Note: the PDK is modified. The flow below ran on ASAP7 with modified .lib files, in which the cells' delays, pin capacitances and power were randomly rescaled. The results are therefore not those of the original ASAP7. The other PDK files (.lef, .gds, wire RC) are unchanged.

## config.mk

```make
export PLATFORM = asap7
export DESIGN_NAME = pcie_wr_scheduler_flat
export DESIGN_NICKNAME = d
export VERILOG_FILES = /design/src/rtl/pcie_wr_scheduler_if.sv /design/src/rtl/pcie_wr_scheduler.sv /design/src/flat_wrapper.sv
export SDC_FILE = /design/constraint.sdc
export NUM_CORES = 1
export LEC_CHECK = 0
export BUFFER_PORTS_ARGS = -buffer_cell BUFx2_ASAP7_75t_R
export CELL_PAD_IN_SITES_DETAIL_PLACEMENT = 0
export CELL_PAD_IN_SITES_GLOBAL_PLACEMENT = 1
export CORE_MARGIN = 1.2
export CORE_UTILIZATION = 47
export CORNER = TC
export DETAILED_ROUTE_END_ITERATION = 8
export GPL_ROUTABILITY_DRIVEN = 0
export PLACE_DENSITY = 0.82
export REMOVE_ABC_BUFFERS = 1
export SLEW_MARGIN = 40
export SYNTH_ARGS = -nofsm -noshare
export SYNTH_HDL_FRONTEND = slang
export SYNTH_SLANG_ARGS = --single-unit
export TC_NLDM_LIB_FILES = /design/modified/asap7sc7p5t_AO_RVT_TT_nldm_211120.lib /design/modified/asap7sc7p5t_INVBUF_RVT_TT_nldm_220122.lib /design/modified/asap7sc7p5t_OA_RVT_TT_nldm_211120.lib /design/modified/asap7sc7p5t_SIMPLE_RVT_TT_nldm_211120.lib /design/modified/asap7sc7p5t_SEQ_RVT_TT_nldm_220123.lib
```

## constraint.sdc

```tcl
# times in ps, capacitances in fF
create_clock -name clock -period 855 [get_ports clock]
set_input_delay 171 -clock clock [delete_from_list [all_inputs] [get_ports clock]]
set_output_delay 171 -clock clock [all_outputs]
set_load 5 [all_outputs]
```

## src/rtl/pcie_wr_scheduler_if.sv

```systemverilog
`default_nettype none
// ============================================================================
// Module      : pcie_wr_scheduler_if
// Description : Bus bundle for pcie_wr_scheduler. Carries the PCIe write
//               master port (Arb*) and the two requester handshakes
//               (IRRQ and CQ record valid/ready/info).
//   master : scheduler side - drives Arb* outputs and requester readys
//   slave  : environment side - drives ArbWaitRequest and requester records
// Revision    : 1.0 - initial release
// ============================================================================
interface pcie_wr_scheduler_if;
  logic        ArbChipSelect;
  logic        ArbWrite;
  logic [63:0] ArbAddress;
  logic [31:0] ArbWriteData;
  logic [3:0]  ArbByteEnable;
  logic        ArbWaitRequest;
  logic        irrqValid;
  logic [55:0] irrqInfo;
  logic        irrqReady;
  logic        cqValid;
  logic [55:0] cqInfo;
  logic        cqReady;

  modport master (
    output ArbChipSelect, ArbWrite, ArbAddress, ArbWriteData, ArbByteEnable,
    input  ArbWaitRequest,
    input  irrqValid, irrqInfo, cqValid, cqInfo,
    output irrqReady, cqReady
  );

  modport slave (
    input  ArbChipSelect, ArbWrite, ArbAddress, ArbWriteData, ArbByteEnable,
    output ArbWaitRequest,
    output irrqValid, irrqInfo, cqValid, cqInfo,
    input  irrqReady, cqReady
  );
endinterface
`default_nettype wire

```

## src/rtl/pcie_wr_scheduler.sv

```systemverilog
`default_nettype none
// ============================================================================
// Module      : pcie_wr_scheduler
// Description : Writes 56-bit records from two requesters (IRRQ, CQ) as
//               2-beat 8-byte entries into per-source host-memory rings over
//               one PCIe write master. Round-robin at entry granularity; the
//               two beats of an entry are never interleaved with another.
// Ports       :
//   clock, reset          core clock, asynchronous active-low reset
//   Conf*_i / Conf*_o     8-bit-address config slave (CTRL, ring base,
//                         consumer and producer indices)
//   bus (master modport)  Arb* write master and irrq/cq valid/ready/info
// Revision    : 1.0 - initial release
// ============================================================================
module pcie_wr_scheduler #(
  parameter int IDX_W = 4
) (
  input  wire logic        clock,
  input  wire logic        reset,
  input  wire logic        ConfChipSelect_i,
  input  wire logic        ConfWrite_i,
  input  wire logic        ConfRead_i,
  input  wire logic [7:0]  ConfAddress_i,
  input  wire logic [31:0] ConfWriteData_i,
  input  wire logic [3:0]  ConfByteEnable_i,
  output logic             ConfWaitRequest_o,
  output logic [31:0]      ConfReadData_o,
  pcie_wr_scheduler_if.master bus
);

  typedef enum logic [1:0] {
    IDLE  = 2'd0,
    BEAT0 = 2'd1,
    BEAT1 = 2'd2
  } state_t;

  // Reads are combinational on select and byte enables are ignored.
  wire unused_ok = &{1'b0, ConfRead_i, ConfByteEnable_i};

  // --------------------------------------------------------------------------
  // Configuration registers
  // --------------------------------------------------------------------------
  logic [1:0]       ctrl_q;
  logic [31:0]      irrq_base_hi_q, irrq_base_lo_q;
  logic [31:0]      cq_base_hi_q, cq_base_lo_q;
  logic [IDX_W-1:0] irrq_cons_q, cq_cons_q;
  logic [IDX_W-1:0] irrq_prod_q, cq_prod_q;
  logic [IDX_W-1:0] irrq_prod_d, cq_prod_d;

  always_ff @(posedge clock or negedge reset) begin
    if (!reset) begin
      ctrl_q         <= '0;
      irrq_base_hi_q <= '0;
      irrq_base_lo_q <= '0;
      irrq_cons_q    <= '0;
      cq_base_hi_q   <= '0;
      cq_base_lo_q   <= '0;
      cq_cons_q      <= '0;
    end else if (ConfChipSelect_i && ConfWrite_i) begin
      case (ConfAddress_i)
        8'h00:   ctrl_q         <= ConfWriteData_i[1:0];
        8'h10:   irrq_base_hi_q <= ConfWriteData_i;
        8'h14:   irrq_base_lo_q <= ConfWriteData_i;
        8'h18:   irrq_cons_q    <= ConfWriteData_i[IDX_W-1:0];
        8'h20:   cq_base_hi_q   <= ConfWriteData_i;
        8'h24:   cq_base_lo_q   <= ConfWriteData_i;
        8'h28:   cq_cons_q      <= ConfWriteData_i[IDX_W-1:0];
        default: ;
      endcase
    end
  end

  always_comb begin
    ConfReadData_o = '0;
    if (ConfChipSelect_i) begin
      case (ConfAddress_i)
        8'h00:   ConfReadData_o = {30'd0, ctrl_q};
        8'h10:   ConfReadData_o = irrq_base_hi_q;
        8'h14:   ConfReadData_o = irrq_base_lo_q;
        8'h18:   ConfReadData_o = 32'(irrq_cons_q);
        8'h1C:   ConfReadData_o = 32'(irrq_prod_q);
        8'h20:   ConfReadData_o = cq_base_hi_q;
        8'h24:   ConfReadData_o = cq_base_lo_q;
        8'h28:   ConfReadData_o = 32'(cq_cons_q);
        8'h2C:   ConfReadData_o = 32'(cq_prod_q);
        default: ConfReadData_o = '0;
      endcase
    end
  end

  assign ConfWaitRequest_o = 1'b0;

  // --------------------------------------------------------------------------
  // Eligibility and round-robin grant
  // --------------------------------------------------------------------------
  state_t      state_q;
  logic        last_cq_q;   // 1 when the most recent grant went to CQ
  logic        src_cq_q;    // source of the entry in flight
  logic [31:0] info_lo_q;   // second-beat payload
  logic        cs_q;
  logic [63:0] addr_q;
  logic [31:0] data_q;

  // Index arithmetic wraps naturally at IDX_W bits.
  assign irrq_prod_d = irrq_prod_q + IDX_W'(1);
  assign cq_prod_d   = cq_prod_q + IDX_W'(1);

  logic irrq_elig, cq_elig, gnt_irrq, gnt_cq;
  assign irrq_elig = bus.irrqValid & ctrl_q[0] & (irrq_prod_d != irrq_cons_q);
  assign cq_elig   = bus.cqValid   & ctrl_q[1] & (cq_prod_d   != cq_cons_q);

  assign gnt_irrq = (state_q == IDLE) & irrq_elig & (~cq_elig   |  last_cq_q);
  assign gnt_cq   = (state_q == IDLE) & cq_elig   & (~irrq_elig | ~last_cq_q);

  assign bus.irrqReady = gnt_irrq;
  assign bus.cqReady   = gnt_cq;

  // Slot address: base (low 3 bits ignored) plus 8 bytes per producer index.
  logic [63:0] irrq_entry, cq_entry, sel_entry;
  logic [55:0] sel_info;
  assign irrq_entry = {irrq_base_hi_q, irrq_base_lo_q[31:3], 3'b000}
                    + 64'({irrq_prod_q, 3'b000});
  assign cq_entry   = {cq_base_hi_q, cq_base_lo_q[31:3], 3'b000}
                    + 64'({cq_prod_q, 3'b000});
  assign sel_entry  = gnt_cq ? cq_entry : irrq_entry;
  assign sel_info   = gnt_cq ? bus.cqInfo : bus.irrqInfo;

  // --------------------------------------------------------------------------
  // Entry FSM with registered master outputs
  // --------------------------------------------------------------------------
  always_ff @(posedge clock or negedge reset) begin
    if (!reset) begin
      state_q     <= IDLE;
      last_cq_q   <= 1'b1;
      src_cq_q    <= 1'b0;
      info_lo_q   <= '0;
      cs_q        <= 1'b0;
      addr_q      <= '0;
      data_q      <= '0;
      irrq_prod_q <= '0;
      cq_prod_q   <= '0;
    end else begin
      case (state_q)
        IDLE: begin
          if (gnt_irrq || gnt_cq) begin
            src_cq_q  <= gnt_cq;
            last_cq_q <= gnt_cq;
            info_lo_q <= sel_info[31:0];
            cs_q      <= 1'b1;
            addr_q    <= sel_entry;
            data_q    <= {8'h00, sel_info[55:32]};
            state_q   <= BEAT0;
          end
        end
        BEAT0: begin
          if (!bus.ArbWaitRequest) begin
            addr_q  <= addr_q + 64'd4;
            data_q  <= info_lo_q;
            state_q <= BEAT1;
          end
        end
        BEAT1: begin
          if (!bus.ArbWaitRequest) begin
            cs_q    <= 1'b0;
            addr_q  <= '0;
            data_q  <= '0;
            state_q <= IDLE;
            // Producer advances even if the source was disabled mid-entry.
            if (src_cq_q) cq_prod_q   <= cq_prod_d;
            else          irrq_prod_q <= irrq_prod_d;
          end
        end
        default: state_q <= IDLE;
      endcase
    end
  end

  assign bus.ArbChipSelect = cs_q;
  assign bus.ArbWrite      = cs_q;
  assign bus.ArbByteEnable = {4{cs_q}};
  assign bus.ArbAddress    = addr_q;
  assign bus.ArbWriteData  = data_q;

endmodule
`default_nettype wire

```

## src/flat_wrapper.sv

```systemverilog
// flat-port wrapper written by rule: the top's interface ports become plain ports
module pcie_wr_scheduler_flat 
#(
  parameter int IDX_W = 4
)
  (clock, reset, ConfChipSelect_i, ConfWrite_i, ConfRead_i, ConfAddress_i, ConfWriteData_i, ConfByteEnable_i, ConfWaitRequest_o, ConfReadData_o, bus_ArbChipSelect, bus_ArbWrite, bus_ArbAddress, bus_ArbWriteData, bus_ArbByteEnable, bus_ArbWaitRequest, bus_irrqValid, bus_irrqInfo, bus_cqValid, bus_cqInfo, bus_irrqReady, bus_cqReady);
  pcie_wr_scheduler_if bus_i ();
  input  wire logic clock;
  input  wire logic reset;
  input  wire logic ConfChipSelect_i;
  input  wire logic ConfWrite_i;
  input  wire logic ConfRead_i;
  input  wire logic [7:0] ConfAddress_i;
  input  wire logic [31:0] ConfWriteData_i;
  input  wire logic [3:0] ConfByteEnable_i;
  output logic ConfWaitRequest_o;
  output logic [31:0] ConfReadData_o;
  output wire logic [$bits(bus_i.ArbChipSelect)-1:0] bus_ArbChipSelect;
  output wire logic [$bits(bus_i.ArbWrite)-1:0] bus_ArbWrite;
  output wire logic [$bits(bus_i.ArbAddress)-1:0] bus_ArbAddress;
  output wire logic [$bits(bus_i.ArbWriteData)-1:0] bus_ArbWriteData;
  output wire logic [$bits(bus_i.ArbByteEnable)-1:0] bus_ArbByteEnable;
  input wire logic [$bits(bus_i.ArbWaitRequest)-1:0] bus_ArbWaitRequest;
  input wire logic [$bits(bus_i.irrqValid)-1:0] bus_irrqValid;
  input wire logic [$bits(bus_i.irrqInfo)-1:0] bus_irrqInfo;
  input wire logic [$bits(bus_i.cqValid)-1:0] bus_cqValid;
  input wire logic [$bits(bus_i.cqInfo)-1:0] bus_cqInfo;
  output wire logic [$bits(bus_i.irrqReady)-1:0] bus_irrqReady;
  output wire logic [$bits(bus_i.cqReady)-1:0] bus_cqReady;
  assign bus_ArbChipSelect = bus_i.ArbChipSelect;
  assign bus_ArbWrite = bus_i.ArbWrite;
  assign bus_ArbAddress = bus_i.ArbAddress;
  assign bus_ArbWriteData = bus_i.ArbWriteData;
  assign bus_ArbByteEnable = bus_i.ArbByteEnable;
  assign bus_i.ArbWaitRequest = bus_ArbWaitRequest;
  assign bus_i.irrqValid = bus_irrqValid;
  assign bus_i.irrqInfo = bus_irrqInfo;
  assign bus_i.cqValid = bus_cqValid;
  assign bus_i.cqInfo = bus_cqInfo;
  assign bus_irrqReady = bus_i.irrqReady;
  assign bus_cqReady = bus_i.cqReady;
  pcie_wr_scheduler #(.IDX_W(IDX_W)) u_core (.clock(clock), .reset(reset), .ConfChipSelect_i(ConfChipSelect_i), .ConfWrite_i(ConfWrite_i), .ConfRead_i(ConfRead_i), .ConfAddress_i(ConfAddress_i), .ConfWriteData_i(ConfWriteData_i), .ConfByteEnable_i(ConfByteEnable_i), .ConfWaitRequest_o(ConfWaitRequest_o), .ConfReadData_o(ConfReadData_o), .bus(bus_i));
endmodule
```

## asap7_excerpts/config.mk

```make
# Excerpt of asap7/config.mk
# The design's config.mk overrides what is set with ?=.
export DONT_USE_CELLS          = *x1p*_ASAP7* *xp*_ASAP7*
export DONT_USE_CELLS          += SDF* ICG*
export MIN_ROUTING_LAYER       ?= M2
export MIN_CLK_ROUTING_LAYER   ?= M4
export MAX_ROUTING_LAYER       ?= M7
```

## asap7_excerpts/tech.lef

```lef
# Excerpt of asap7/lef/asap7_tech_1x_201209.lef
LAYER M2
  TYPE ROUTING ;
  DIRECTION HORIZONTAL ;
  WIDTH 0.018 ;
  PITCH 0.045 0.036 ;
END M2
LAYER M3
  TYPE ROUTING ;
  DIRECTION VERTICAL ;
  PITCH 0.036 ;
  WIDTH 0.018 ;
END M3
LAYER M4
  TYPE ROUTING ;
  DIRECTION HORIZONTAL ;
  PITCH 0.048 ;
  WIDTH 0.024 ;
END M4
LAYER M5
  TYPE ROUTING ;
  DIRECTION VERTICAL ;
  PITCH 0.048 ;
  WIDTH 0.024 ;
END M5
LAYER M6
  TYPE ROUTING ;
  DIRECTION HORIZONTAL ;
  PITCH 0.064 ;
  WIDTH 0.032 ;
END M6
LAYER M7
  TYPE ROUTING ;
  DIRECTION VERTICAL ;
  PITCH 0.064 ;
  WIDTH 0.032 ;
  TYPE ROUTING ;
  DIRECTION VERTICAL ;
END M7
# Excerpt of asap7/lef/asap7sc7p5t_28_R_1x_220121a.lef
SITE asap7sc7p5t
  CLASS CORE ;
  SIZE 0.054 BY 0.270 ;
END asap7sc7p5t
```

## asap7_excerpts/setRC.tcl

```tcl
# Excerpt of asap7/setRC.tcl
# kohm/um and fF/um, for estimates until the routed wires are extracted.
set_layer_rc -layer M2 -resistance 4.62311E-02 -capacitance 1.84542E-01
set_layer_rc -layer M3 -resistance 3.63251E-02 -capacitance 1.53955E-01
set_layer_rc -layer M4 -resistance 2.03083E-02 -capacitance 1.89434E-01
set_layer_rc -layer M5 -resistance 1.93005E-02 -capacitance 1.71593E-01
set_layer_rc -layer M6 -resistance 1.18619E-02 -capacitance 1.76146E-01
set_layer_rc -layer M7 -resistance 1.25311E-02 -capacitance 1.47030E-01
set_wire_rc -signal -resistance 3.23151E-02 -capacitance 1.73323E-01
set_wire_rc -clock -resistance 5.13971E-02 -capacitance 1.44549E-01
```

## asap7_excerpts/modified/cells.lib

```liberty
/* modified .lib (not the original values) */
/* Excerpt of the modified library that the flow read. It holds, for a selection of cell families,
   the type with the most instances after synthesis of the first run. Some cells of the worst setup
   path after layout of the first run are included. Delay tables are given for some arcs of that
   path, cut to the rows and columns near its slews and loads. Of an arc's conditions, only those
   that set its delay on the path are kept. The other tables are samples, cut to their first index
   points. Units and nominal conditions, the same in each file, are given once. Other cells,
   attributes and tables are omitted. */
/* /design/modified/asap7sc7p5t_AO_RVT_TT_nldm_211120.lib (modified) */
library (asap7sc7p5t_AO_RVT_TT_nldm_211120) {
  delay_model : table_lookup;
  capacitive_load_unit (1,ff);
  leakage_power_unit : "1pW";
  time_unit : "1ps";
  voltage_unit : "1V";
  nom_voltage : 0.7;
  lu_table_template (delay_template_7x7_x1) {
    variable_1 : input_net_transition;
    variable_2 : total_output_net_capacitance;
  }
  power_lut_template (power_template_7x7_x1) {
    variable_1 : input_transition_time;
    variable_2 : total_output_net_capacitance;
  }
  cell (AO21x1_ASAP7_75t_R) {
    area : 0.08748;
    leakage_power () {
      value : 245.093;
    }
    pin (Y) {
      direction : output;
      function : "(A1 * A2) + (B)";
      timing () {
        related_pin : "A1";
        timing_sense : positive_unate;
        timing_type : combinational;
        cell_rise (delay_template_7x7_x1) {
          index_1 ("5, 10, 20");
          index_2 ("0.72, 1.44");
          values ( \
            "15.1456, 18.1183", \
            "16.152, 19.1233", \
            "18.0006, 20.975" \
          );
        }
      }
      internal_power () {
        related_pin : "B";
        when : "(!A1 * !A2)";
        rise_power (power_template_7x7_x1) {
          index_1 ("5, 10");
          index_2 ("0.72, 1.44, 2.88");
          values ( \
            "0.0899541, 0.0935621, 0.0965161", \
            "0.0862517, 0.0896559, 0.0927184" \
          );
        }
      }
    }
    pin (A1) {
      direction : input;
      capacitance : 0.45038;
      rise_capacitance : 0.45038;
      fall_capacitance : 0.443458;
    }
    pin (A2) {
      direction : input;
      capacitance : 0.461716;
      rise_capacitance : 0.461716;
      fall_capacitance : 0.461384;
    }
    pin (B) {
      direction : input;
      capacitance : 0.462297;
      rise_capacitance : 0.457253;
      fall_capacitance : 0.462297;
    }
  }
}
/* /design/modified/asap7sc7p5t_INVBUF_RVT_TT_nldm_220122.lib (modified) */
library (asap7sc7p5t_INVBUF_RVT_TT_nldm_211120) {
  lu_table_template (delay_template_7x7_x1) {
    variable_1 : input_net_transition;
    variable_2 : total_output_net_capacitance;
  }
  cell (BUFx2_ASAP7_75t_R) {
    area : 0.0729;
    leakage_power () {
      value : 178.718;
    }
    pin (Y) {
      direction : output;
      function : "A";
      timing () {
        related_pin : "A";
        timing_sense : positive_unate;
        timing_type : combinational;
        cell_fall (delay_template_7x7_x1) {
          index_1 ("160, 320");
          index_2 ("2.88, 5.76, 11.52");
          values ( \
            "84.4633, 93.58, 108.988", \
            "110.455, 120.567, 136.797" \
          );
        }
      }
    }
    pin (A) {
      direction : input;
      capacitance : 0.486194;
      rise_capacitance : 0.486194;
      fall_capacitance : 0.486149;
    }
  }
  cell (INVx1_ASAP7_75t_R) {
    area : 0.04374;
    leakage_power () {
      value : 91.0627;
    }
    pin (Y) {
      direction : output;
      function : "!A";
    }
    pin (A) {
      direction : input;
      capacitance : 0.570334;
      rise_capacitance : 0.570334;
      fall_capacitance : 0.570075;
    }
  }
  cell (INVx3_ASAP7_75t_R) {
    area : 0.0729;
    pin (Y) {
      direction : output;
      function : "!A";
      timing () {
        related_pin : "A";
        timing_sense : negative_unate;
        timing_type : combinational;
        cell_fall (delay_template_7x7_x1) {
          index_1 ("40, 80");
          index_2 ("23.04, 46.08, 92.16");
          values ( \
            "46.7308, 75.178, 131.856", \
            "62.286, 91.1132, 147.671" \
          );
        }
      }
    }
    pin (A) {
      direction : input;
      capacitance : 1.62551;
      rise_capacitance : 1.62448;
      fall_capacitance : 1.62551;
    }
  }
}
/* /design/modified/asap7sc7p5t_OA_RVT_TT_nldm_211120.lib (modified) */
library (asap7sc7p5t_OA_RVT_TT_nldm_211120) {
  lu_table_template (delay_template_7x7_x1) {
    variable_1 : input_net_transition;
    variable_2 : total_output_net_capacitance;
  }
  cell (OA21x2_ASAP7_75t_R) {
    area : 0.10206;
    leakage_power () {
      value : 211.608;
    }
    pin (Y) {
      direction : output;
      function : "(A1 * B) + (A2 * B)";
      timing () {
        related_pin : "A1";
        timing_sense : positive_unate;
        timing_type : combinational;
        cell_fall (delay_template_7x7_x1) {
          index_1 ("10, 20, 40, 80");
          index_2 ("1.44, 2.88");
          values ( \
            "32.903, 37.4576", \
            "36.2089, 40.7582", \
            "42.2328, 46.8136", \
            "51.2211, 56.0938" \
          );
        }
      }
    }
    pin (A1) {
      direction : input;
      capacitance : 0.52695;
      rise_capacitance : 0.519788;
      fall_capacitance : 0.52695;
    }
    pin (A2) {
      direction : input;
      capacitance : 0.555646;
      rise_capacitance : 0.554728;
      fall_capacitance : 0.555646;
    }
    pin (B) {
      direction : input;
      capacitance : 0.544021;
      rise_capacitance : 0.544021;
      fall_capacitance : 0.536855;
    }
  }
  cell (OAI21x1_ASAP7_75t_R) {
    area : 0.11664;
    pin (Y) {
      direction : output;
      function : "(!A1 * !A2) + (!B)";
      timing () {
        related_pin : "B";
        timing_sense : negative_unate;
        timing_type : combinational;
        when : "(!A1 * A2)";
        cell_rise (delay_template_7x7_x1) {
          index_1 ("5, 10, 20");
          index_2 ("1.44, 2.88");
          values ( \
            "9.66995, 13.5687", \
            "12.0852, 15.905", \
            "16.0822, 20.8137" \
          );
        }
      }
    }
    pin (A1) {
      direction : input;
      capacitance : 1.05678;
      rise_capacitance : 1.05678;
      fall_capacitance : 1.0422;
    }
    pin (A2) {
      direction : input;
      capacitance : 0.904872;
      rise_capacitance : 0.904872;
      fall_capacitance : 0.904801;
    }
    pin (B) {
      direction : input;
      capacitance : 1.18816;
      rise_capacitance : 1.18612;
      fall_capacitance : 1.18816;
    }
  }
}
/* /design/modified/asap7sc7p5t_SIMPLE_RVT_TT_nldm_211120.lib (modified) */
library (asap7sc7p5t_SIMPLE_RVT_TT_nldm_211120) {
  lu_table_template (delay_template_7x7_x1) {
    variable_1 : input_net_transition;
    variable_2 : total_output_net_capacitance;
  }
  power_lut_template (power_template_7x7_x1) {
    variable_1 : input_transition_time;
    variable_2 : total_output_net_capacitance;
  }
  cell (AND2x2_ASAP7_75t_R) {
    area : 0.08748;
    leakage_power () {
      value : 232.168;
    }
    pin (Y) {
      direction : output;
      function : "(A * B)";
    }
    pin (A) {
      direction : input;
      capacitance : 0.41566;
      rise_capacitance : 0.41566;
      fall_capacitance : 0.404289;
    }
    pin (B) {
      direction : input;
      capacitance : 0.452637;
      rise_capacitance : 0.452381;
      fall_capacitance : 0.452637;
    }
  }
  cell (AND3x1_ASAP7_75t_R) {
    area : 0.08748;
    pin (Y) {
      direction : output;
      function : "(A * B * C)";
      timing () {
        related_pin : "C";
        timing_sense : positive_unate;
        timing_type : combinational;
        cell_fall (delay_template_7x7_x1) {
          index_1 ("20, 40");
          index_2 ("1.44, 2.88, 5.76");
          values ( \
            "34.7635, 42.1723, 56.394", \
            "43.1622, 50.7601, 65.0283" \
          );
        }
      }
    }
    pin (A) {
      direction : input;
      capacitance : 0.507189;
      rise_capacitance : 0.506628;
      fall_capacitance : 0.507189;
    }
    pin (B) {
      direction : input;
      capacitance : 0.475593;
      rise_capacitance : 0.475593;
      fall_capacitance : 0.465347;
    }
    pin (C) {
      direction : input;
      capacitance : 0.474969;
      rise_capacitance : 0.474969;
      fall_capacitance : 0.463778;
    }
  }
  cell (MAJx2_ASAP7_75t_R) {
    area : 0.13122;
    leakage_power () {
      value : 298.894;
    }
    pin (Y) {
      direction : output;
      function : "(A * B) + (A * C) + (B * C)";
      timing () {
        related_pin : "A";
        timing_sense : positive_unate;
        timing_type : combinational;
        cell_rise (delay_template_7x7_x1) {
          index_1 ("5, 10, 20");
          index_2 ("1.44, 2.88, 5.76");
          values ( \
            "28.1304, 33.122, 41.5975", \
            "30.0453, 35.027, 43.502", \
            "34.2442, 39.2065, 47.6805" \
          );
        }
      }
    }
    pin (A) {
      direction : input;
      capacitance : 0.747022;
      rise_capacitance : 0.746567;
      fall_capacitance : 0.747022;
    }
    pin (B) {
      direction : input;
      capacitance : 1.40964;
      rise_capacitance : 1.39846;
      fall_capacitance : 1.40964;
    }
    pin (C) {
      direction : input;
      capacitance : 1.19876;
      rise_capacitance : 1.19876;
      fall_capacitance : 1.19772;
    }
  }
  cell (NAND2x1_ASAP7_75t_R) {
    area : 0.08748;
    leakage_power () {
      value : 184.296;
    }
    pin (Y) {
      direction : output;
      function : "(!A) + (!B)";
      timing () {
        related_pin : "A";
        timing_sense : negative_unate;
        timing_type : combinational;
        cell_rise (delay_template_7x7_x1) {
          index_1 ("5, 10");
          index_2 ("0.72, 1.44, 2.88");
          values ( \
            "13.3865, 17.2103, 24.6684", \
            "15.5993, 19.5487, 26.9819" \
          );
        }
      }
    }
    pin (A) {
      direction : input;
      capacitance : 0.970379;
      rise_capacitance : 0.970379;
      fall_capacitance : 0.934892;
    }
    pin (B) {
      direction : input;
      capacitance : 0.970524;
      rise_capacitance : 0.969066;
      fall_capacitance : 0.970524;
    }
  }
  cell (NOR2x1_ASAP7_75t_R) {
    area : 0.08748;
    leakage_power () {
      value : 165.767;
    }
    pin (Y) {
      direction : output;
      function : "(!A * !B)";
      timing () {
        related_pin : "A";
        timing_sense : negative_unate;
        timing_type : combinational;
        cell_rise (delay_template_7x7_x1) {
          index_1 ("5, 10, 20");
          index_2 ("0.72, 1.44");
          values ( \
            "12.9146, 16.8187", \
            "15.0069, 18.9418", \
            "18.3289, 22.7074" \
          );
        }
      }
      internal_power () {
        related_pin : "B";
        rise_power (power_template_7x7_x1) {
          index_1 ("5, 10");
          index_2 ("0.72, 1.44");
          values ( \
            "0.216677, 0.220923", \
            "0.209807, 0.216342" \
          );
        }
      }
    }
    pin (A) {
      direction : input;
      capacitance : 1.04141;
      rise_capacitance : 1.00229;
      fall_capacitance : 1.04141;
    }
    pin (B) {
      direction : input;
      capacitance : 1.05787;
      rise_capacitance : 1.05787;
      fall_capacitance : 1.0553;
    }
  }
  cell (OR3x1_ASAP7_75t_R) {
    area : 0.08748;
    leakage_power () {
      value : 147.192;
    }
    pin (Y) {
      direction : output;
      function : "(A) + (B) + (C)";
    }
    pin (A) {
      direction : input;
      capacitance : 0.550103;
      rise_capacitance : 0.550103;
      fall_capacitance : 0.548153;
    }
    pin (B) {
      direction : input;
      capacitance : 0.514348;
      rise_capacitance : 0.503821;
      fall_capacitance : 0.514348;
    }
    pin (C) {
      direction : input;
      capacitance : 0.514614;
      rise_capacitance : 0.503105;
      fall_capacitance : 0.514614;
    }
  }
  cell (OR4x1_ASAP7_75t_R) {
    area : 0.10206;
    pin (Y) {
      direction : output;
      function : "(A) + (B) + (C) + (D)";
      timing () {
        related_pin : "B";
        timing_sense : positive_unate;
        timing_type : combinational;
        cell_fall (delay_template_7x7_x1) {
          index_1 ("40, 80");
          index_2 ("0.72, 1.44");
          values ( \
            "62.8436, 68.8843", \
            "73.591, 79.9559" \
          );
        }
      }
    }
    pin (A) {
      direction : input;
      capacitance : 0.554443;
      rise_capacitance : 0.554443;
      fall_capacitance : 0.551023;
    }
    pin (B) {
      direction : input;
      capacitance : 0.513225;
      rise_capacitance : 0.503199;
      fall_capacitance : 0.513225;
    }
    pin (C) {
      direction : input;
      capacitance : 0.509433;
      rise_capacitance : 0.499437;
      fall_capacitance : 0.509433;
    }
    pin (D) {
      direction : input;
      capacitance : 0.527526;
      rise_capacitance : 0.515957;
      fall_capacitance : 0.527526;
    }
  }
  cell (TIEHIx1_ASAP7_75t_R) {
    area : 0.04374;
    leakage_power () {
      value : 1.62214;
    }
    pin (H) {
      direction : output;
      function : "1";
    }
  }
  cell (XOR2x2_ASAP7_75t_R) {
    area : 0.16038;
    leakage_power () {
      value : 502.519;
    }
    pin (Y) {
      direction : output;
      function : "(A * !B) + (!A * B)";
      timing () {
        related_pin : "A";
        timing_sense : positive_unate;
        timing_type : combinational;
        when : "!B";
        cell_rise (delay_template_7x7_x1) {
          index_1 ("5, 10");
          index_2 ("1.44, 2.88");
          values ( \
            "20.1577, 23.5763", \
            "21.2133, 24.6296" \
          );
        }
      }
    }
    pin (A) {
      direction : input;
      capacitance : 1.15105;
      rise_capacitance : 1.04893;
      fall_capacitance : 1.15105;
    }
    pin (B) {
      direction : input;
      capacitance : 1.21504;
      rise_capacitance : 1.21504;
      fall_capacitance : 1.20542;
    }
  }
}
/* /design/modified/asap7sc7p5t_SEQ_RVT_TT_nldm_220123.lib (modified) */
library (asap7sc7p5t_SEQ_RVT_TT_nldm_220123) {
  lu_table_template (delay_template_7x7) {
    variable_1 : input_net_transition;
    variable_2 : total_output_net_capacitance;
  }
  power_lut_template (passive_power_template_7x1) {
    variable_1 : input_transition_time;
  }
  cell (DFFASRHQNx1_ASAP7_75t_R) {
    area : 0.37908;
    leakage_power () {
      value : 689.646;
    }
    pin (QN) {
      direction : output;
      function : "IQN";
      timing () {
        related_pin : "CLK";
        timing_sense : non_unate;
        timing_type : rising_edge;
        cell_rise (delay_template_7x7) {
          index_1 ("20, 40");
          index_2 ("5.76, 11.52, 23.04");
          values ( \
            "85.039, 109.581, 155.886", \
            "90.6729, 115.191, 161.655" \
          );
        }
      }
    }
    pin (CLK) {
      direction : input;
      capacitance : 0.425867;
      rise_capacitance : 0.425867;
      fall_capacitance : 0.424208;
      internal_power () {
        when : "(!D * !RESETN * !SETN * !QN)";
        rise_power (passive_power_template_7x1) {
          index_1 ("5, 10");
          values ( \
            "0.312406, 0.309006" \
          );
        }
      }
    }
    pin (D) {
      direction : input;
      capacitance : 0.516745;
      rise_capacitance : 0.516745;
      fall_capacitance : 0.514055;
    }
    pin (RESETN) {
      direction : input;
      capacitance : 0.680607;
      rise_capacitance : 0.680607;
      fall_capacitance : 0.678338;
    }
    pin (SETN) {
      direction : input;
      capacitance : 0.993094;
      rise_capacitance : 0.991061;
      fall_capacitance : 0.993094;
    }
    ff (IQN,IQNN) {
      clear : "!SETN";
      clocked_on : "CLK";
      next_state : "!D";
      preset : "!RESETN";
    }
  }
}
```

(results with the modified .lib)
Use of the excerpt's cells after synthesis of the first run --
Instances and area:
- DFFASRHQNx1 | count 277, area 105.005 um^2
- AO21x1 | count 250, area 21.870 um^2
- NOR2x1 | count 198, area 17.321 um^2
- BUFx2 | count 180, area 13.122 um^2
- INVx1 | count 178, area 7.786 um^2
- OR3x1 | count 138, area 12.072 um^2
- OA21x2 | count 136, area 13.880 um^2
- OR4x1 | count 81, area 8.267 um^2
- AND2x2 | count 73, area 6.386 um^2
- NAND2x1 | count 61, area 5.336 um^2
- OAI21x1 | count 47, area 5.482 um^2
- XOR2x2 | count 42, area 6.736 um^2
- AND3x1 | count 26, area 2.274 um^2
- MAJx2 | count 7, area 0.919 um^2
- TIEHIx1 | count 1, area 0.044 um^2
- types not in the excerpt (25) | count 359, area 47.006 um^2
- total | count 2054, area 273.506 um^2

Cell delays on the worst setup path of the routed design of the first run --
Loads are pin plus wire capacitance. Wire resistance can move a delay away from a plain table lookup.
Start of the path: path type register -> output, launch clock arrival 142.0 ps
Arcs:
- DFFASRHQNx1 | pins CLK to QN, edges rise to rise, input wire delay 0.0 ps, slew at the input 22.3 ps, output load 6.09 fF, cell delay 86.7 ps, arrival at the output 228.7 ps
- INVx1 | pins A to Y, edges rise to fall, input wire delay 0.7 ps, slew at the input 68.5 ps, output load 4.98 fF, cell delay 45.6 ps, arrival at the output 275.0 ps
- OR4x1 | pins B to Y, edges fall to fall, input wire delay 0.3 ps, slew at the input 57.2 ps, output load 0.63 fF, cell delay 66.7 ps, arrival at the output 342.0 ps
- AND3x1 | pins C to Y, edges fall to fall, input wire delay 0.0 ps, slew at the input 21.4 ps, output load 2.63 fF, cell delay 41.2 ps, arrival at the output 383.3 ps
- OA21x2 | pins A1 to Y, edges fall to fall, input wire delay 0.4 ps, slew at the input 32.6 ps, output load 1.31 fF, cell delay 39.5 ps, arrival at the output 423.2 ps
- OAI21x1 | pins B to Y, edges fall to rise, input wire delay 0.1 ps, slew at the input 14.6 ps, output load 2.76 fF, cell delay 17.8 ps, arrival at the output 441.1 ps
- INVx3 | pins A to Y, edges rise to fall, input wire delay 0.1 ps, slew at the input 42.7 ps, output load 42.76 fF, cell delay 53.0 ps, arrival at the output 494.2 ps
- BUFx2 | pins A to Y, edges fall to fall, input wire delay 31.0 ps, slew at the input 162.2 ps, output load 5.31 fF, cell delay 92.2 ps, arrival at the output 617.4 ps
At the end point: data arrival time 618.1 ps, required time 684.0 ps, path slack 65.9 ps

(results with the modified .lib)
==> results.json, run 1 <==
{
  "setup_viol": 0,
  "outcome": "finished, final reports clean",
  "worst_pin_slew_ps": 201.0,
  "clockRootBuffer": "BUFx8",
  "grt_pass1_wl_mm": 11.56,
  "slew_headroom": 0.3720,
  "numPlacedInstances": 2648,
  "ant_nets": 0,
  "cts.htree.levels": 1,
  "dr_total_vias": 22460,
  "start_util": 0.4790,
  "cp_max_fo": 50,
  "clock-sinks": 277,
  "instances_no_fill": 2687,
  "syn_area_um2": 273.5,
  "first_iter_violations": 662,
  "coreArea_um2": 571.0,
  "pin_count": 301,
  "crit_type": "reg2out",
  "place_ws_ps": 90.30,
  "placementRows": 88,
  "slew_violations": 0,
  "nets": 2664,
  "insertedDiodeCount": 0,
  "fin_crit_sh": 0.9229,
  "grt.total_usage": 0.1300,
  "async_flop_share": 1.000,
  "clock_latency_ps": 144,
  "drt_pass1_iterations": 5,
  "ys_ff_latch": 277,
  "finalHoldViolCount": 0,
  "hpwl_mm": 5.807,
  "yosysTopAreaCell": "DFFASRHQNx1",
  "rr_startpoint": "u_core.cq_prod_q[1]",
  "die_w_um": 26.52,
  "cts_hold_buf": 0,
  "ys_seq_area_frac": 0.3839,
  "finClkSkew_ps": 11.70,
  "drv_cap": 0,
  "yosysWarnings": 1,
  "max_freq_mhz": 1267,
  "startpoint_type": "flop",
  "reg2reg_slack_ps": 106,
  "rr_endpoint": "u_core.bus.ArbAddress[63]",
  "synthTopCellsByArea": "DFFASRHQNx1 (38%), AO21x1 (8.0%), NOR2x1 (6.3%), OA21x2 (5.1%), BUFx2 (4.8%)",
  "leakage_uw": 0.4273,
  "cts_tree": "done",
  "cts_made_buffers": 19,
  "period_needed_ps": 789.1,
  "avgSynthCellArea_um2": 0.1332,
  "cts_resized": 0,
  "worst_slack_ps": 65.94,
  "synth.top_cell.area_share": 0.3839,
  "synth_cells": 2054,
  "synth_ff_type": "DFFASRHQNx1",
  "grt_overflow": 0,
  "clock_path_buffers": 3,
  "r2r_cells": 11,
  "grt_pass1_vias": 19380,
  "critPathArrivalTime_ps": 618,
  "die-area_um2": 703.5,
  "routed_via_density": 8.358,
  "cp-end-kind": "output port",
  "die_y_um": 26.52,
  "post_drt_wl_per_cell_um": 2.952,
  "ir_drop_v": 0.003022,
  "grt_max_degree": 65,
  "p_per_area_nw_per_um2": 7465,
  "min_path_type": "in2async",
  "portBuffers": 292,
  "critical_path_required_ps": 684,
  "rsz0062_at_grt": "no",
  "power_uw": 2327,
  "drc": 0,
  "synth_commonest_cells": "DFFASRHQNx1 (277), AO21x1 (250), NOR2x1 (198), BUFx2 (180), INVx1 (178)",
  "yosys.cell_types.count": 40,
  "yosysMostFrequentCell": "DFFASRHQNx1",
  "area_delta_synth_final_pct": 13.97,
  "drive_gt1_frac": 0.3110,
  "fillCellCount": 3138,
  "wl_mm": 7.932,
  "post-cts-setup-buffers": 0,
  "clk_pin_slew_ps": 24
}
## layout by cell type (no fill, tap or decap), drive strengths merged, types with 2 or more instances in the layout
cell         n
BUF        362
DFFASRHQN  277
TIEHI      277
AO21       250
NOR2       198
INV        183
OR3        138
OA21       136
OR4         82
AND2        73
NAND2       61
OAI21       47
AOI21       46
XOR2        42
OR2         39
OA22        36
OAI22       35
XNOR2       33
OR5         30
AO221       30
AND3        26
OA211       23
AO32        21
AOI22       12
OA222       10
AO22         9
MAJ          7
AND4         5
AO33         4
OA33         3
AO222        3
AOI211       3
TIELO        3
NOR3         2
FA           2
CKINVDC      2
## sequential cells by signal, indices dropped and copies added (netlist names)
register,count
u_core.cq_prod_q,4
u_core.irrq_base_hi_q,32
u_core.last_cq_q,1
u_core.info_lo_q,32
u_core.irrq_cons_q,4
u_core.cq_base_hi_q,32
u_core.irrq_base_lo_q,32
u_core.cq_base_lo_q,32
u_core.cq_cons_q,4
u_core.irrq_prod_q,4
u_core.bus.ArbWriteData,32
u_core.bus.ArbChipSelect,1
u_core.state_q,2
u_core.ctrl_q,2
u_core.src_cq_q,1
u_core.bus.ArbAddress,62
## metal layers
| metal | track usage | routed length [um] | up-vias |
|---|---|---|---|
| M1 | - | - | 7794 |
| M2 | 0.3234 | 2911 | 12630 |
| M3 | 0.2565 | 3738 | 1843 |
| M4 | 0.03492 | 1077 | 193 |
| M5 | 0.02107 | 203 | 2 |
| M6 | 0 | 0 | 0 |
| M7 | 0 | 0 | - |
## per-stage QoR
| step | util | hold slack (ps) | setup TNS, ps | area, um^2 |
|---|---|---|---|---|
| after floorplan | - | 58.01 | -43770 | 271.3 |
| after global placement | 0.5288 | 59.82 | 0 | 301.9 |
| after detailed placement | 0.5295 | 60.55 | 0 | 302.3 |
| after CTS | 0.5437 | 42.80 | 0 | 310.4 |
| after global routing | 0.5460 | 30.10 | 0 | 311.7 |
| final | 0.5460 | 34.92 | 0 | 311.7 |
## how the worst max path moves through the flow
stage	from	end	slack, ps	cells past startpoint
global placement	ConfAddress_i[0]	ConfReadData_o[2]	90	9
CTS	u_core.cq_prod_q[1]	bus_cqReady	70	7
global route	u_core.cq_prod_q[1]	bus_cqReady	49	7
detailed placement	ConfAddress_i[0]	ConfReadData_o[2]	90	9
floorplan	u_core.irrq_prod_q[2]	u_core.bus.ArbAddress[17]	-514	10
finish	u_core.cq_prod_q[1]	bus_cqReady	66	7
## logic make-up after synthesis
| kind of cell | after synthesis | synth area share |
|---|---|---|
| other cells | 2 | 0.0003198 |
| xor+xnor | 75 | 0.04398 |
| simple gates | 654 | 0.2176 |
| fa+ha+maj | 9 | 0.004851 |
| buf+inv | 368 | 0.08081 |
| compound gates | 669 | 0.2685 |
| flops | 277 | 0.3839 |
## critical path: stages, from the launching register on
cell and delay (ps):
DFFASRHQNx1 87, INVx1 46, OR4x1 67, AND3x1 41
OA21x2 40, OAI21x1 18, INVx3 53, BUFx2 92
## area by class of cell
| cell class | count | area [um^2] | area share |
|---|---|---|---|
| Multi-Input combinational cell | 1407 | 146.3 | 0.4694 |
| Tap cell | 176 | 5.132 | 0.01646 |
| Clock buffer | 27 | 6.926 | 0.02222 |
| Sequential cell | 277 | 105.0 | 0.3369 |
| Tie cell | 280 | 12.25 | 0.03929 |
| Timing Repair Buffer | 335 | 27.09 | 0.08690 |
| Clock inverter | 7 | 1.196 | 0.003835 |
| Inverter | 178 | 7.815 | 0.02507 |
## report_power, final
part,total [uW],internal [uW],switching [uW]
clock network,363,219,144
registers,718,599,119
logic,1250,585,661
total,2330,1400,923
Power figures use the tool's default switching activity.
==> run 2, diff against run 1 <==
--- a/config.mk
+++ b/config.mk
@@ -9,11 +9,12 @@
 export CELL_PAD_IN_SITES_DETAIL_PLACEMENT = 0
 export CELL_PAD_IN_SITES_GLOBAL_PLACEMENT = 1
 export CORE_MARGIN = 1.2
-export CORE_UTILIZATION = 47
+export CORE_UTILIZATION = 48
 export CORNER = TC
+export CTS_BUF_LIST = BUFx4_ASAP7_75t_R
 export DETAILED_ROUTE_END_ITERATION = 8
 export GPL_ROUTABILITY_DRIVEN = 0
-export PLACE_DENSITY = 0.82
+export PLACE_DENSITY = 0.84
 export REMOVE_ABC_BUFFERS = 1
 export SLEW_MARGIN = 40
 export SYNTH_ARGS = -nofsm -noshare
(results with the modified .lib)
==> run 2 against run 1 <==
  * Total power about the same
  * Cell area rose by 0.51%
  * Sequential power is essentially flat
  * Global-route usage grew 0.37 points
  * Largest cell class unchanged
  * Clock power shrank 4%
  * Clock skew is 2.0 ps higher
  * Critical endpoint is now ConfReadData_o[2]
  * Wire length grew 0.45%
  * First-iteration DRC count decreased by 5.0%
  * Via count rose by 1.6%
  * Fmax barely moved
==> results.json, run 2 (synthesis results as in run 1) <==
{
  "slowest_delay_ps": 87,
  "fin_util": 0.5601,
  "grt_max_degree": 80,
  "grt_overflow": 0,
  "finalHoldViolCount": 0,
  "path_cells": "BUFx2 -> NOR2x1 -> INVx1 -> OR3x1 -> OR2x2 -> OA22x2 -> OA211x2 -> OA211x2 -> NOR2x1 -> BUFx2",
  "wl_mm": 7.968,
  "cts_tree": "done",
  "drive_gt1_frac": 0.3282,
  "cp-endpoint": "ConfReadData_o[2]",
  "numPlacedInstances": 2654,
  "dr_total_vias": 22830,
  "placementRows": 87,
  "crit_type": "in2out",
  "first_iter_violations": 629,
  "drc": 0,
  "cp_max_fo": 15,
  "post_drt_wl_per_cell_um": 2.899,
  "critical_path_required_ps": 684,
  "crit_start": "ConfAddress_i[0]",
  "start_util": 0.4889,
  "ir_drop_v": 0.002261,
  "finClkSkew_ps": 13.70,
  "insertedDiodeCount": 0,
  "final_common_cell": "BUFx2",
  "outcome": "finished, final reports clean",
  "cts_hold_buf": 0,
  "slew_headroom": 0.4065,
  "fin_crit_sh": 0.9223,
  "clockRootBuffer": "BUFx4",
  "crit_slowest_cell": "OR2x2",
  "rr_endpoint": "u_core.bus.ArbAddress[63]",
  "multi_input_area_um2": 146.3,
  "clock_latency_ps": 173,
  "nets": 2705,
  "clock-sinks": 277,
  "area_delta_synth_final_pct": 14.56,
  "critPathArrivalTime_ps": 618,
  "min_path_type": "in2reg",
  "seq_area_um2": 105.0,
  "rsz0062_at_grt": "no",
  "cp-end-kind": "output port",
  "power_uw": 2327,
  "holdWs_ps": 20.26,
  "hpwl_mm": 5.862,
  "clock_path_buffers": 3,
  "routed_via_density": 8.304,
  "cts.htree.levels": 2,
  "instances_no_fill": 2749,
  "coreArea_um2": 559.4,
  "portBuffers": 292,
  "cts_resized": 0,
  "rr_startpoint": "u_core.cq_prod_q[1]",
  "period_needed_ps": 788.6,
  "die_y_um": 26.27,
  "grt_pass1_wl_mm": 11.69,
  "fillCellCount": 3084,
  "final_cell_mix": "BUFx2 (292), DFFASRHQNx1 (277), TIEHIx1 (277)",
  "ant_nets": 0,
  "slew_violations": 0,
  "drt_pass1_iterations": 4,
  "post-cts-setup-buffers": 0,
  "max_freq_mhz": 1268,
  "setup_viol": 0,
  "grt_pass1_vias": 19720,
  "cts_made_buffers": 53,
  "startpoint_type": "input port",
  "largest_register_ffs": 62,
  "clk_pin_slew_ps": 28,
  "leakage_uw": 0.4270,
  "p_per_area_nw_per_um2": 7427,
  "grt.total_usage": 0.1337,
  "pin_count": 301,
  "die-area_um2": 690.1,
  "r2r_cells": 11,
  "drv_cap": 0,
  "reg2reg_slack_ps": 82,
  "worst_pin_slew_ps": 189.9,
  "die_w_um": 26.27
}
## run 2: cell types whose count changed in the layout (fill, tap and decap cells not counted), sizes merged
cell | previous run | this run
INV | 183 | 191
BUF | 362 | 420
CKINVDC | 2 | 0
## run 2: layout make-up
cell class	instances	area share
tie cells	280	0.03909
inverters	178	0.02494
clock inverters	13	0.002559
multi-input cells	1407	0.4670
flip-flops and latches	277	0.3351
clock buffers	78	0.02541
well taps	174	0.01619
repair buffers	342	0.08972
## run 2: worst max-delay path: cells and delay by family
kind                   cells  cell delay [ps]
AOI/OAI and AO/OA          3              164
buffers and inverters      3               93
and+or+nand+nor            4              187
## run 2: where the power goes
part,switching [uW],internal (uW)
Clock,142,208
Combinational,664,594
Sequential,119,599
Total,926,1400
## run 2: per-layer routing
layer | track usage | up-vias | wire (um)
M5 | 0.03022 | 4 | 273
M3 | 0.2592 | 2028 | 3728
M6 | 0 | 0 | 2
M2 | 0.3244 | 12640 | 2825
M1 | - | 7899 | -
M4 | 0.04159 | 257 | 1139
M7 | 0 | - | 0
## run 2: worst min-delay path by stage
| stage | from | end | slack (ps) | cells past startpoint |
|---|---|---|---|---|
| after detailed placement | u_core.bus.ArbWriteData[25] | u_core.bus.ArbWriteData[25] | 60 | 1 |
| after global routing | bus_cqInfo[26] | u_core.info_lo_q[26] | 4 | 3 |
| after CTS | bus_cqInfo[27] | u_core.info_lo_q[27] | 15 | 3 |
| after global placement | u_core.bus.ArbWriteData[24] | u_core.bus.ArbWriteData[24] | 60 | 1 |
| after floorplan | u_core.bus.ArbAddress[60] | u_core.bus.ArbAddress[60] | 58 | 1 |
| final | bus_cqInfo[28] | u_core.info_lo_q[28] | 20 | 3 |
## run 2: through the flow
stage / TNS, ps / area, um^2 / setup WS (ps)
2_1_floorplan: -43770 / 271.3 / -514.3
3_3_place_gp: 0 / 301.9 / 73.15
3_5_place_dp: 0 / 303.4 / 70.53
4_1_cts: 0 / 312.2 / 69.34
5_1_grt: 0 / 313.3 / 54.46
6_report: 0 / 313.3 / 66.39
==> run 3, diff against run 2 <==
--- a/config.mk
+++ b/config.mk
@@ -12,6 +12,7 @@
 export CORE_UTILIZATION = 48
 export CORNER = TC
 export CTS_BUF_LIST = BUFx4_ASAP7_75t_R
+export CTS_CLUSTER_SIZE = 25
 export DETAILED_ROUTE_END_ITERATION = 8
 export GPL_ROUTABILITY_DRIVEN = 0
 export PLACE_DENSITY = 0.84
==> constraint.sdc (replaced) <==
# times in ps, capacitances in fF
create_clock -name clock -period 750 [get_ports clock]
set_input_delay 150 -clock clock [delete_from_list [all_inputs] [get_ports clock]]
set_output_delay 150 -clock clock [all_outputs]
set_load 5 [all_outputs]
(results with the modified .lib)
==> run 3 against run 2 <==
  * Core utilization grew 1.1 points
  * Clock power up 8.9%
  * Final cell count grew 2.7%
  * Sequential cell count stayed put
  * Worst setup slack worse by 42 ps
  * Total power is 14% higher
  * Cell area rose by 2.0%
  * Critical path type is now reg2out
  * First-iteration DRC count fell by 12%
  * Critical path depth down 2
  * Sequential power up 12%
  * Die area did not move
==> results.json, run 3 (synthesis results as in run 1) <==
{
  "drc": 0,
  "power_uw": 2658,
  "rr_startpoint": "u_core.irrq_base_lo_q[3]",
  "die_y_um": 26.27,
  "clock-sinks": 277,
  "crit_type": "reg2out",
  "critical_path_required_ps": 600,
  "outcome": "finished, final reports clean",
  "grt_max_degree": 67,
  "ant_nets": 0,
  "coreArea_um2": 559.4,
  "cts.htree.levels": 2,
  "drive_gt1_frac": 0.3472,
  "m3_usage": 0.2610,
  "startpoint_type": "flop",
  "final_common_cell": "BUFx2",
  "grt.total_usage": 0.1334,
  "cp-end-kind": "output port",
  "grt_overflow": 0,
  "grt_pass1_wl_mm": 11.70,
  "clk_pin_slew_ps": 27,
  "wl_mm": 7.998,
  "finalSetupTns_ps": 0,
  "insertedDiodeCount": 0,
  "finalHoldViolCount": 0,
  "start_util": 0.4889,
  "gr-usage-m4": 0.04115,
  "grt_use_m2": 0.3239,
  "fillCellCount": 3037,
  "clockRootBuffer": "BUFx4",
  "cts_made_buffers": 53,
  "dr_total_vias": 23060,
  "hpwl_mm": 5.884,
  "clock_path_buffers": 3,
  "min_path_type": "in2reg",
  "drt_pass1_iterations": 4,
  "worst_pin_slew_ps": 208.6,
  "pin_count": 301,
  "worst_slack_ps": 24.56,
  "slew_headroom": 0.3480,
  "nets": 2784,
  "place_ws_ps": 51.13,
  "grt_busiest_layer": "M2",
  "p_per_area_nw_per_um2": 8319,
  "fin_util": 0.5711,
  "post_drt_wl_per_cell_um": 2.832,
  "rsz0062_at_grt": "no",
  "fin_crit_sh": 0.9672,
  "ir_drop_v": 0.002899,
  "routed_via_density": 8.164,
  "max_freq_mhz": 1378,
  "leakage_uw": 0.4400,
  "period_needed_ps": 725.4,
  "finClkSkew_ps": 12.81,
  "hold_start": "ConfWriteData_i[31]",
  "die-area_um2": 690.1,
  "die_w_um": 26.27,
  "grt_pass1_vias": 19850,
  "slew_violations": 0,
  "largest_register_ffs": 62,
  "cp_max_fo": 29,
  "first_iter_violations": 555,
  "final_cell_mix": "BUFx2 (345), DFFASRHQNx1 (277), TIEHIx1 (277)",
  "holdWs_ps": 11.77,
  "drv_cap": 0,
  "portBuffers": 292,
  "setup_viol": 0,
  "crit_start": "u_core.cq_prod_q[0]",
  "area_delta_synth_final_pct": 16.80,
  "cts_tree": "done",
  "critPathArrivalTime_ps": 575,
  "clock_latency_ps": 173,
  "placementRows": 87
}
-- run 3: changes by cell type in the layout (fill, tap and decap cells not counted), moves of 2 or more --
cell     previous run  this run
BUFx2             292       345
BUFx3              23        45
BUFx4              78        72
BUFx16f             2         5
BUFx6f             18        21
INVx2              10        13
BUFx12              1         3
INVx3               4         2
-- run 3: cell type report --
cell class	instances	area, um^2	area share
clock inverters	15	0.9040	0.002830
tie cells	280	12.25	0.03834
inverters	178	7.829	0.02451
multi-input cells	1407	146.3	0.4580
flip-flops and latches	277	105.0	0.3287
repair buffers	421	34.74	0.1088
clock buffers	72	7.348	0.02300
well taps	174	5.074	0.01588
-- run 3: routing by layer --
metal / up-vias / routed length, um
M7: - / 0
M6: 0 / 0
M5: 0 / 241
M4: 239 / 1092
M3: 1916 / 3788
M2: 12850 / 2876
M1: 8054 / -
-- run 3: critical path, cell delays in order (launching register included) --
cell	delay, ps
DFFASRHQNx1	68
BUFx3	50
OR3x1	53
XNOR2x2	30
OAI21x1	19
OA21x2	40
OAI21x1	19
INVx4	35
BUFx4f	66
-- run 3: through the flow --
| stage | area [um^2] | cells |
|---|---|---|
| 6_report | 319.5 | 2824 |
| 5_1_grt | 319.5 | 2824 |
| 4_1_cts | 313.9 | 2769 |
| 3_5_place_dp | 305.0 | 2673 |
| 3_3_place_gp | 304.2 | 2669 |
| 2_1_floorplan | 271.3 | 2142 |
-- run 3: what timing repair did --
item	4_1_cts	5_1_grt
hold buffers	9	46
hold endpoints to repair	16	107
setup buffers	0	2
endpoints found under the setup margin	0	2
gates resized for setup	0	3
-- run 3: where the power goes --
group | leakage, uW | total, uW | internal, uW | switching [uW]
registers | 0.126 | 807 | 683 | 124
logic | 0.302 | 1470 | 696 | 773
clock network | 0.0127 | 381 | 220 | 162
total | 0.440 | 2660 | 1600 | 1060
-- run 3: worst paths after layout --
path                                               endpoint  slack, ps  cells after the start
worst max-delay path                            bus_cqReady         25                      8
min in group asynchronous              u_core.info_lo_q[19]         21                      2
max in group asynchronous         u_core.irrq_base_hi_q[28]        484                      5
worst min register to register  u_core.bus.ArbWriteData[26]         60                      1
worst max register to register    u_core.bus.ArbAddress[52]         43                     12
worst min-delay path                u_core.cq_base_hi_q[31]         12                      2
